===== config.mk =====
export PLATFORM = asap7
export DESIGN_NAME = result_unloader
export DESIGN_NICKNAME = d
export VERILOG_FILES = /design/src/rtl/result_unloader_pkg.sv /design/src/rtl/result_unloader_bit_sync.sv /design/src/rtl/result_unloader.sv
export SDC_FILE = /design/constraint.sdc
export NUM_CORES = 1
export LEC_CHECK = 0
export BUFFER_PORTS_ARGS = -buffer_cell BUFx2_ASAP7_75t_R
export CORE_AREA = 2 2 12.8 9.8
export CORNER = WC
export CTS_CLUSTER_DIAMETER = 30
export DETAILED_ROUTE_END_ITERATION = 8
export DIE_AREA = 0 0 14.8 11.8
export PLACE_DENSITY_LB_ADDON = 0.25
export SETUP_SLACK_MARGIN = 2.0
export SYNTH_ARGS = -nofsm -noshare
export SYNTH_HDL_FRONTEND = slang
export SYNTH_HIERARCHICAL = 1
export SYNTH_MINIMUM_KEEP_SIZE = 0
export SYNTH_SLANG_ARGS = --single-unit

===== constraint.sdc =====
# times in ps, capacitances in fF
create_clock -name clk -period 365 [get_ports clk]
set_input_delay 36.5 -clock clk [delete_from_list [all_inputs] [get_ports clk]]
set_output_delay 36.5 -clock clk [all_outputs]
set_load 2 [all_outputs]

===== src/rtl/result_unloader_pkg.sv =====
// Shared types and helpers for the result unloader.
// Holds the FSM state encoding and byte-counter sizing.
package result_unloader_pkg;

  typedef enum logic [1:0] {
    S_IDLE,
    S_DRIVE,
    S_RELEASE
  } state_t;

  localparam int BYTE_W = 8;

  // Width of a counter that indexes n bytes; never below one bit.
  function automatic int cnt_width(input int n);
    if (n <= 2) return 1;
    return $clog2(n);
  endfunction

endpackage


===== src/rtl/result_unloader_bit_sync.sv =====
// Multi-flop synchroniser for an asynchronous single-bit input.
// Stages only advance while the enable is high.
module bit_sync #(
  parameter int STAGES = 2
) (
  input  logic clk,
  input  logic rst,
  input  logic i_en,
  input  logic i_d,
  output logic o_q
);

  logic [STAGES-1:0] r_ff;

  // Shift the raw input through the flop chain.
  always_ff @(posedge clk) begin
    if (rst) begin
      r_ff <= '0;
    end else if (i_en) begin
      r_ff <= {r_ff[STAGES-2:0], i_d};
    end
  end

  assign o_q = r_ff[STAGES-1];

endmodule


===== src/rtl/result_unloader.sv =====
// Streams a captured core result to the host a byte at a time.
// Optional ack timeout: define RESULT_UNLOADER_TIMEOUT_EN.
module result_unloader
  import result_unloader_pkg::*;
#(
  parameter int NUM_BYTES      = 4,
  parameter int MSB_FIRST      = 0,
  parameter int SYNC_STAGES    = 2,
  parameter int TIMEOUT_CYCLES = 1023
) (
  input  logic                        clk,
  input  logic                        rst,
  input  logic                        ena,
  input  logic [BYTE_W*NUM_BYTES-1:0] result,
  input  logic                        result_valid,
  output logic                        result_ready,
  input  logic                        host_ack,
  output logic [BYTE_W-1:0]           out_pins,
  output logic                        out_strobe,
  output logic                        busy
`ifdef RESULT_UNLOADER_TIMEOUT_EN
  ,
  output logic                        timeout_err
`endif
);

  localparam int RW = BYTE_W * NUM_BYTES;
  localparam int CW = cnt_width(NUM_BYTES);
  localparam logic [CW-1:0] LAST = CW'(NUM_BYTES - 1);

  state_t              r_state;
  state_t              w_state_n;
  logic [RW-1:0]       r_shift;
  logic [RW-1:0]       w_shift_n;
  logic [RW-1:0]       w_shifted;
  logic [CW-1:0]       r_cnt;
  logic [CW-1:0]       w_cnt_n;
  logic [BYTE_W-1:0]   r_pins;
  logic [BYTE_W-1:0]   w_pins_n;
  logic                r_strobe;
  logic                w_strobe_n;
  logic                w_ack_s;

  function automatic logic [BYTE_W-1:0] head(
    input logic [RW-1:0] v
  );
    if (MSB_FIRST != 0) return v[RW-1 -: BYTE_W];
    return v[BYTE_W-1:0];
  endfunction

  function automatic logic [RW-1:0] advance(
    input logic [RW-1:0] v
  );
    if (MSB_FIRST != 0) return v << BYTE_W;
    return v >> BYTE_W;
  endfunction

  bit_sync #(
    .STAGES (SYNC_STAGES)
  ) u_ack_sync (
    .clk  (clk),
    .rst  (rst),
    .i_en (ena),
    .i_d  (host_ack),
    .o_q  (w_ack_s)
  );

  assign w_shifted = advance(r_shift);

`ifdef RESULT_UNLOADER_TIMEOUT_EN
  localparam int TW = $clog2(TIMEOUT_CYCLES + 1);
  localparam logic [TW-1:0] WAIT_LAST = TW'(TIMEOUT_CYCLES - 1);

  logic [TW-1:0] r_wait;
  logic [TW-1:0] w_wait_n;
  logic          r_err;
  logic          w_err_n;
`endif

  // Next-state and next-output decode for the byte handshake.
  always_comb begin
    w_state_n  = r_state;
    w_shift_n  = r_shift;
    w_cnt_n    = r_cnt;
    w_pins_n   = r_pins;
    w_strobe_n = r_strobe;
`ifdef RESULT_UNLOADER_TIMEOUT_EN
    w_wait_n   = '0;
    w_err_n    = r_err;
`endif
    unique case (r_state)
      S_IDLE: begin
        w_strobe_n = 1'b0;
        if (result_valid) begin
          w_shift_n  = result;
          w_cnt_n    = '0;
          w_pins_n   = head(result);
          w_strobe_n = 1'b1;
          w_state_n  = S_DRIVE;
        end
      end
      S_DRIVE: begin
        if (w_ack_s) begin
          w_strobe_n = 1'b0;
          w_state_n  = S_RELEASE;
        end
      end
      S_RELEASE: begin
        if (!w_ack_s) begin
          if (r_cnt == LAST) begin
            w_state_n = S_IDLE;
          end else begin
            w_cnt_n    = r_cnt + 1'b1;
            w_shift_n  = w_shifted;
            w_pins_n   = head(w_shifted);
            w_strobe_n = 1'b1;
            w_state_n  = S_DRIVE;
          end
        end
      end
      default: begin
        w_strobe_n = 1'b0;
        w_state_n  = S_IDLE;
      end
    endcase
`ifdef RESULT_UNLOADER_TIMEOUT_EN
    // A state change restarts the wait; staying put counts up.
    if (r_state != S_IDLE && w_state_n == r_state) begin
      if (r_wait == WAIT_LAST) begin
        w_state_n  = S_IDLE;
        w_strobe_n = 1'b0;
        w_err_n    = 1'b1;
      end else begin
        w_wait_n = r_wait + 1'b1;
      end
    end
`endif
  end

  // State and datapath registers; ena low freezes everything.
  always_ff @(posedge clk) begin
    if (rst) begin
      r_state  <= S_IDLE;
      r_shift  <= '0;
      r_cnt    <= '0;
      r_pins   <= '0;
      r_strobe <= 1'b0;
    end else if (ena) begin
      r_state  <= w_state_n;
      r_shift  <= w_shift_n;
      r_cnt    <= w_cnt_n;
      r_pins   <= w_pins_n;
      r_strobe <= w_strobe_n;
    end
  end

`ifdef RESULT_UNLOADER_TIMEOUT_EN
  // Wait counter and sticky timeout flag.
  always_ff @(posedge clk) begin
    if (rst) begin
      r_wait <= '0;
      r_err  <= 1'b0;
    end else if (ena) begin
      r_wait <= w_wait_n;
      r_err  <= w_err_n;
    end
  end

  assign timeout_err = r_err;
`endif

  assign result_ready = (r_state == S_IDLE);
  assign busy         = (r_state != S_IDLE);
  assign out_pins     = r_pins;
  assign out_strobe   = r_strobe;

endmodule


==> impl_metrics.ini, run 1 <==
[status]
status = complete, no violations

[detailed_routing]
drtPass1Iterations = 3
vias = 2575
ant_nets = 0
detail_route.iter0.violations = 58
drc = 0
vias_per_cell = 6.812
wl_per_cell_um = 2.003
drt_wl_total_um = 757

[global_routing]
grt_max_degree = 26
grt_pass1_vias = 2368
grt_pass1_wl_um = 1208
groute.usage.overall = 0.05359
grt_overflow = 0

[worst_setup_path]
cp.required_ps = 442
end_kind = flop
start_kind = flop
arrival_ps = 429
worstSetupPathType = reg2reg
crit_fanout = 25

[sta]
tightestPinTransition_ps = 135.3
finalWorstPathRequiredPeriod_ps = 352.4
clock_skew_ps = 6.222
slew-limit-headroom = 0.5773
rsz0062_at_grt = no
hold_ws_ps = 3.468
setup_viol = 0
hold_viol = 0
fmax_mhz = 2838
period_share = 0.9655
final_max_slew_viol_count = 0

[clock_network]
clock_sink_count = 39
cts.reportedPaths.clkPinSlew_ps = 38
clk_latency_ps = 82
root_buffer = BUFx4
clockBufferDepth = 2
h-tree-depth = 2
cts-buffers-inserted = 5
cts_tree = built

[final_layout]
drive_gt1_frac = 0.4876
area_growth_pct = 4.422
final_common_cell = BUFx2
fin_util = 0.5129
nets = 358
n_antenna_cell = 0
most-common-layout-cells = BUFx2, AO21x1, DFFHQNx1

[floorplanning]
die-area_um2 = 174.6
io_pins = 48
row_count = 28
initial_core_util = 0.4912
coreArea_um2 = 81.24
die_w_um = 14.80
fp.dieH_um = 11.80

[logic_synthesis]
netlist_area_um2 = 39.91
yosysTopAreaCellShare = 0.2850
synthTopCellsByArea = DFFHQNx1, AO31x2, BUFx6f, AO21x1, AND3x1
yosys.area.top_type = DFFHQNx1
ys_types = 25
syn_avg_cell_area_um2 = 0.1317
synth_nets = 340
yosys_warnings = 33
netlist_instances = 303
seq_area_frac_synth = 0.2850
synth_seq_cells = 39

[power]
power_leakage_nw = 481.6
worst_ir_drop_vdd_uv = 2422
power_mw = 0.2279
power.density_cell_area_nw_per_um2 = 5470

[place]
gp_congestion = 0.5441
port_buffers = 47
hpwlAfterDp_um = 563.1

[job]
max-cap-violations = 0

[min_path]
hp-class = in2reg
==> power breakdown <==
group	internal, mW	switching (mW)
clock network	0.0233	0.0338
registers	0.109	0.00254
logic	0.0306	0.0282
==> metal layers <==
metal | GRT usage | wire length (um) | vias up
M1 | - | - | 1049
M2 | 0.1373 | 355 | 1378
M3 | 0.08850 | 317 | 122
M4 | 0.02510 | 59 | 26
M5 | 0.01202 | 25 | 0
M6 | 0 | 0 | 0
M7 | 0 | 0 | -
==> path summary, 6_finish.rpt <==
path         startpoint           to  slack (ps)  cells past startpoint
max          r_state[1]   r_shift[8]          13                      4
min          result[31]  r_shift[31]           3                      3
min reg2reg    r_cnt[1]     r_cnt[1]          85                      1
max reg2reg  r_state[1]   r_shift[8]          13                      4
==> cell families after synthesis <==
family	Yosys count	share of synthesized area
simple gates	55	0.1213
compound gates	106	0.3855
buf+inv	103	0.2083
flops	39	0.2850
==> synth_stat cells <==
library cell / number
AND2x2: 4
AND3x1: 35
AND4x1: 1
AO211x2: 1
AO21x1: 38
AO31x2: 25
AOI211x1: 2
AOI21x1: 1
BUFx2: 29
BUFx3: 8
BUFx4f: 2
BUFx6f: 23
DFFHQNx1: 39
INVx1: 37
INVx2: 3
INVx6: 1
NAND2x1: 2
NOR2x1: 10
OA211x2: 25
OA21x2: 3
OA31x2: 10
OAI21x1: 1
OR2x2: 1
OR3x1: 1
OR3x2: 1
==> critical path, cell delays in order, from the launching register on <==
cell,delay [ps]
DFFHQNx1,91
BUFx2,52
AO31x2,35
OR3x2,98
OA211x2,67
==> layout make-up <==
cell class	instances	area (um2)
clock inverters	2	0.1458
fillers	435	39.57
repair buffers	73	5.730
inverters	41	1.910
well taps	56	1.633
clock buffers	6	0.5832
flip-flops and latches	39	11.39
multi-input cells	161	20.28
==> registers in the layout, summed over array words and instances (netlist names) <==
register and flops:
r_state 2, out_strobe 1, r_cnt 2, u_ack_sync/r_ff 2, r_shift 32
==> what timing repair did <==
action | 4_1_cts | 5_1_grt
hold buffers | 0 | 5
resized for setup | 0 | 0
endpoints found under the setup margin | 0 | 2
endpoints found under the hold margin | 0 | 5
setup buffers | 0 | 2
==> through the flow <==
stage	setup TNS [ps]	instance area, um2	worst slack, ps	std cells
after floorplan	-395.0	40.08	-21.26	303
after detailed placement	0	40.43	18.72	363
final	0	41.67	12.59	378
after global routing	0	41.67	2.852	378
after CTS	0	41.16	11.19	371
after global placement	0	40.43	20.09	363
No activity file was read; power rests on OpenSTA's default activity.
==> inputs of run 2 (changes only) <==
Settings changed: PLACE_DENSITY set to 0.84, PLACE_DENSITY_LB_ADDON 0.25 to not set.
==> run 2 against run 1 <==
Compared with the run above: first-iteration DRC count rose by 110%; register-to-register slack hardly changed; sequential power about the same; power rose by 2.0%; highest routed layer unchanged.
==> impl_metrics.ini, run 2 (synthesis results as in run 1) <==
[status]
status = complete, no violations

[floorplanning]
fp.dieH_um = 11.80
initial_core_util = 0.4912
io_pins = 48
row_count = 28
die_w_um = 14.80
coreArea_um2 = 81.24
die-area_um2 = 174.6

[final_layout]
multi_input_area_um2 = 20.30
final_common_cell = BUFx2
most-common-layout-cells = BUFx2, AO21x1, DFFHQNx1
largest_register_ffs = 32
nets = 353
n_antenna_cell = 0
n_fill_cell = 393
area_growth_pct = 4.459
top_register = r_shift
drive_gt1_frac = 0.4826
seqCellArea_um2 = 11.39

[clock_network]
clock_sink_count = 39
cts-buffers-inserted = 5
cts.reportedPaths.clkPinSlew_ps = 35
cts_tree = built
clk_latency_ps = 80
clockBufferDepth = 2
h-tree-depth = 2
root_buffer = BUFx4

[min_path]
worstHoldStart = result[30]
hp-class = in2reg

[detailed_routing]
drt_wl_total_um = 760
wl_per_cell_um = 2.038
drc = 0
vias_per_cell = 6.941
detail_route.iter0.violations = 119
drtPass1Iterations = 4
vias = 2589
ant_nets = 0

[sta]
tightestPinTransition_ps = 130.6
slew-limit-headroom = 0.5918
period_share = 0.9682
setup_viol = 0
finalWorstPathRequiredPeriod_ps = 353.4
rsz0062_at_grt = no
fmax_mhz = 2830
final_max_slew_viol_count = 0
clock_skew_ps = 4.590
setup_ws_ps = 11.62
hold_viol = 0
tns_ps = 0

[worst_setup_path]
max_stage_delay_ps = 101
end_kind = flop
cp_cell_sequence = BUFx6f -> OAI21x1 -> OR3x2 -> OA211x2
r2r_start = r_state[0]
startpoint = r_state[0]
arrival_ps = 430
start_kind = flop
worstSetupPathType = reg2reg
crit_path_top_delay_cell = DFFHQNx2
cp.required_ps = 441
crit_fanout = 25

[global_routing]
grt_max_degree = 36
busiest_layer = M2
groute.usage.overall = 0.05196
global_route.usage.m3 = 0.09096
grt_overflow = 0
grt_pass1_vias = 2399
m2_usage = 0.1206
grt_use_m4 = 0.02556
grt_pass1_wl_um = 1159

[power]
power_mw = 0.2326
worst_ir_drop_vdd_uv = 2676
power_leakage_nw = 489.9
power.density_cell_area_nw_per_um2 = 5580

[place]
port_buffers = 47
hpwlAfterDp_um = 573
gp_congestion = 0.5435
dpl_worst_slack_ps = 17.00

[job]
max-cap-violations = 0
-- run 2: cell type report --
type,count,area share
Multi-Input combinational cell,161,0.4869
Sequential cell,39,0.2732
Timing Repair Buffer,68,0.1354
Inverter,41,0.04582
Tap cell,56,0.03917
Clock buffer,8,0.01959
-- run 2: layer usage --
| metal | share of wire | routed length, um |
|---|---|---|
| M2 | 0.39 | 296 |
| M3 | 0.44 | 334 |
| M4 | 0.12 | 90 |
| M5 | 0.049 | 37 |
| M6 | 0 | 0 |
| M7 | 0 | 0 |
-- run 2: repair_timing --
item,in CTS,in global routing
endpoints found under the hold margin,0,1
hold buffers,0,1
pin swaps,0,1
endpoints found under the setup margin,2,5
gates resized for setup,2,2
setup buffers,0,0
-- run 2: stage by stage --
step             util  area (um2)  hold slack, ps  instances
2_1_floorplan       -       40.08           50.48        303
3_3_place_gp   0.5011       40.71           86.37        364
3_5_place_dp   0.5011       40.71           86.86        364
4_1_cts        0.5117       41.57           2.190        372
5_1_grt        0.5131       41.68          0.7977        373
6_report       0.5131       41.68           3.234        373
-- run 2: where the power goes --
part	total (mW)	internal [mW]	switching, mW
Sequential	0.112	0.109	0.00278
Combinational	0.0589	0.0307	0.0278
Clock	0.0618	0.0292	0.0326
Total	0.233	0.169	0.0632
-- run 2: worst paths after layout --
path,slack (ps),cells after the start,endpoint
max,12,4,r_shift[11]
min,3,3,r_shift[30]
max reg2reg,12,4,r_shift[11]
min reg2reg,90,1,r_cnt[1]
-- run 2: worst max-delay path: cells and delay by family, from the launching register on --
kind                   cells  cell delay [ps]
and+or+nand+nor            1              100
buffers and inverters      1               48
AOI/OAI and AO/OA          2               92
DFF                        1              101
==> inputs of run 3 (changes only) <==
Settings changed: CORE_AREA 2 2 12.8 9.8 to 2 2 12 9.2, DIE_AREA 0 0 14.8 11.8 to 0 0 14 11.2, PLACE_DENSITY 0.84 to 0.85, SYNTH_HIERARCHICAL 1 to not set, SYNTH_MINIMUM_KEEP_SIZE 0 to not set.
==> run 3 against run 2 <==
Compared with the run above: the flow now finishes with violations (setup timing); largest power group unchanged; first-iteration DRC count is 35% lower; flip-flop and latch count stayed put; combinational power decreased by 21%; utilization increased by 1.0 points; synthesized cell count down 5.3%; critical path depth grew 1.
==> impl_metrics.ini, run 3 <==
[final_layout]
largest_register_ffs = 32
nets = 354
top_register = r_shift
final_common_cell = BUFx2
drive_gt1_frac = 0.3931
n_fill_cell = 362
area_growth_pct = 7.934
n_antenna_cell = 0
most-common-layout-cells = BUFx2, AO21x1, INVx1, DFFHQNx1, OA211x2

[logic_synthesis]
synth_most_common_cell = AO21x1
yosysTopAreaCellShare = 0.3364
syn_avg_cell_area_um2 = 0.1178
netlist_instances = 287
netlist_area_um2 = 33.81
seq_area_frac_synth = 0.3364
synth_seq_cells = 39
yosys_most_used_dff = DFFHQNx1
synth_common_cells = AO21x1, DFFHQNx1, INVx1
async_reset_ff_frac = 0
synth_nets = 324
yosys_warnings = 1
synthTopCellsByArea = DFFHQNx1, AO21x1, BUFx6f, OA211x2, BUFx2
yosys.area.top_type = DFFHQNx1
ys_types = 23

[place]
port_buffers = 47
gp_congestion = 0.5266
hpwlAfterDp_um = 469.6
dpl_worst_slack_ps = 4.077

[worst_setup_path]
startpoint = r_state[1]
arrival_ps = 433
end_kind = flop
cp.required_ps = 428
reg2reg_to = r_shift[2]
crit_fanout = 15
endpoint = r_shift[2]
worstSetupPathType = reg2reg
r2r_start = r_state[1]
r2r_slack_ps = -5
ff2ff_path_depth = 5
start_kind = flop

[floorplanning]
initial_core_util = 0.4847
io_pins = 48
fp.dieH_um = 11.20
row_count = 26
coreArea_um2 = 69.75
die_w_um = 14
die-area_um2 = 156.8

[clock_network]
h-tree-depth = 2
clock_sink_count = 39
cts-buffers-inserted = 5
cts_tree = built
root_buffer = BUFx2
clockBufferDepth = 2
clk_latency_ps = 81
cts.reportedPaths.clkPinSlew_ps = 63

[sta]
tightestPinTransition_ps = 113.3
slew-limit-headroom = 0.6460
clock_skew_ps = 7.380
period_share = 1.014
hold_ws_ps = 20.48
fmax_mhz = 2703
hold_viol = 0
setup_viol = 19
rsz0062_at_grt = yes
final_max_slew_viol_count = 0
setup_ws_ps = -5.022
finalWorstPathRequiredPeriod_ps = 370.0

[min_path]
hp-class = in2reg

[power]
power.density_cell_area_nw_per_um2 = 5873
power_leakage_nw = 462.4
worst_ir_drop_vdd_uv = 2127
power_mw = 0.2143

[global_routing]
grt_max_degree = 37
grt_overflow = 0
grt_pass1_vias = 2248
groute.usage.overall = 0.05119
grt_pass1_wl_um = 1056

[detailed_routing]
wl_m4_um = 87
drc = 0
wl_per_cell_um = 1.832
ant_nets = 0
vias_per_cell = 6.546
vias = 2422
wl_m2_um = 258
drtPass1Iterations = 2
wl_m3_um = 294
drt_wl_total_um = 678
detail_route.iter0.violations = 77

[job]
max-cap-violations = 0

[status]
status = finished with violations
failed_checks = setup timing
-- run 3: how the worst min path moves through the flow --
stage | from | to | slack, ps | cells after the start
after detailed placement | host_ack | u_ack_sync.r_ff[0] | 93 | 2
after global routing | result[7] | r_shift[7] | 14 | 3
after global placement | result[27] | r_shift[27] | 92 | 3
after CTS | result[1] | r_shift[1] | 19 | 3
after floorplan | rst | r_cnt[1] | 51 | 2
final | result[1] | r_shift[1] | 20 | 3
-- run 3: stage by stage --
step	util	TNS [ps]	instances	area, um2
floorplan	-	-642.8	287	33.87
global placement	0.4929	0	346	34.38
detailed placement	0.4929	0	346	34.38
CTS	0.5188	-0.8480	368	36.19
global route	0.5232	-305.8	370	36.49
finish	0.5232	-57.27	370	36.49
-- run 3: final cells by class --
class / instances / area [um2] / share of cell area
Multi-Input combinational cell: 150 / 14.43 / 0.3955
Sequential cell: 39 / 11.37 / 0.3116
Timing Repair Buffer: 81 / 6.663 / 0.1826
Inverter: 40 / 1.764 / 0.04834
Tap cell: 52 / 1.516 / 0.04155
Clock buffer: 6 / 0.5686 / 0.01558
Clock inverter: 2 / 0.1750 / 0.004794
-- run 3: per-layer routing --
| metal | part of all wire | vias up | global-route usage |
|---|---|---|---|
| M7 | 0 | - | 0 |
| M6 | 0 | 0 | 0 |
| M5 | 0.055 | 0 | 0.01997 |
| M4 | 0.13 | 25 | 0.02393 |
| M3 | 0.43 | 179 | 0.09114 |
| M2 | 0.38 | 1223 | 0.1158 |
| M1 | - | 995 | - |
-- run 3: what timing repair did --
item,4_1_cts,5_1_grt
pin swaps,1,0
hold endpoints to repair,9,0
endpoints found under the setup margin,27,34
gates cloned,1,2
gates resized for setup,2,6
setup buffers,4,0
hold buffers,9,0
-- run 3: power breakdown --
| group | total, mW | internal (mW) | switching [mW] |
|---|---|---|---|
| clock | 0.0574 | 0.0225 | 0.0349 |
| sequential | 0.110 | 0.108 | 0.00265 |
| combinational | 0.0466 | 0.0259 | 0.0203 |
| total | 0.214 | 0.156 | 0.0578 |
-- run 3: kinds of logic after synthesis --
| group | Yosys count | synth area share |
|---|---|---|
| buffers and inverters | 98 | 0.2389 |
| AND/OR/NAND/NOR | 56 | 0.1531 |
| AO/OA/AOI/OAI | 94 | 0.2717 |
| flip-flops | 39 | 0.3364 |
-- run 3: critical path, cell delays in order (launching register included) --
cell	delay, ps
DFFHQNx1	111
BUFx2	45
OR3x2	73
NAND2x2	36
BUFx6f	40
OA211x2	43
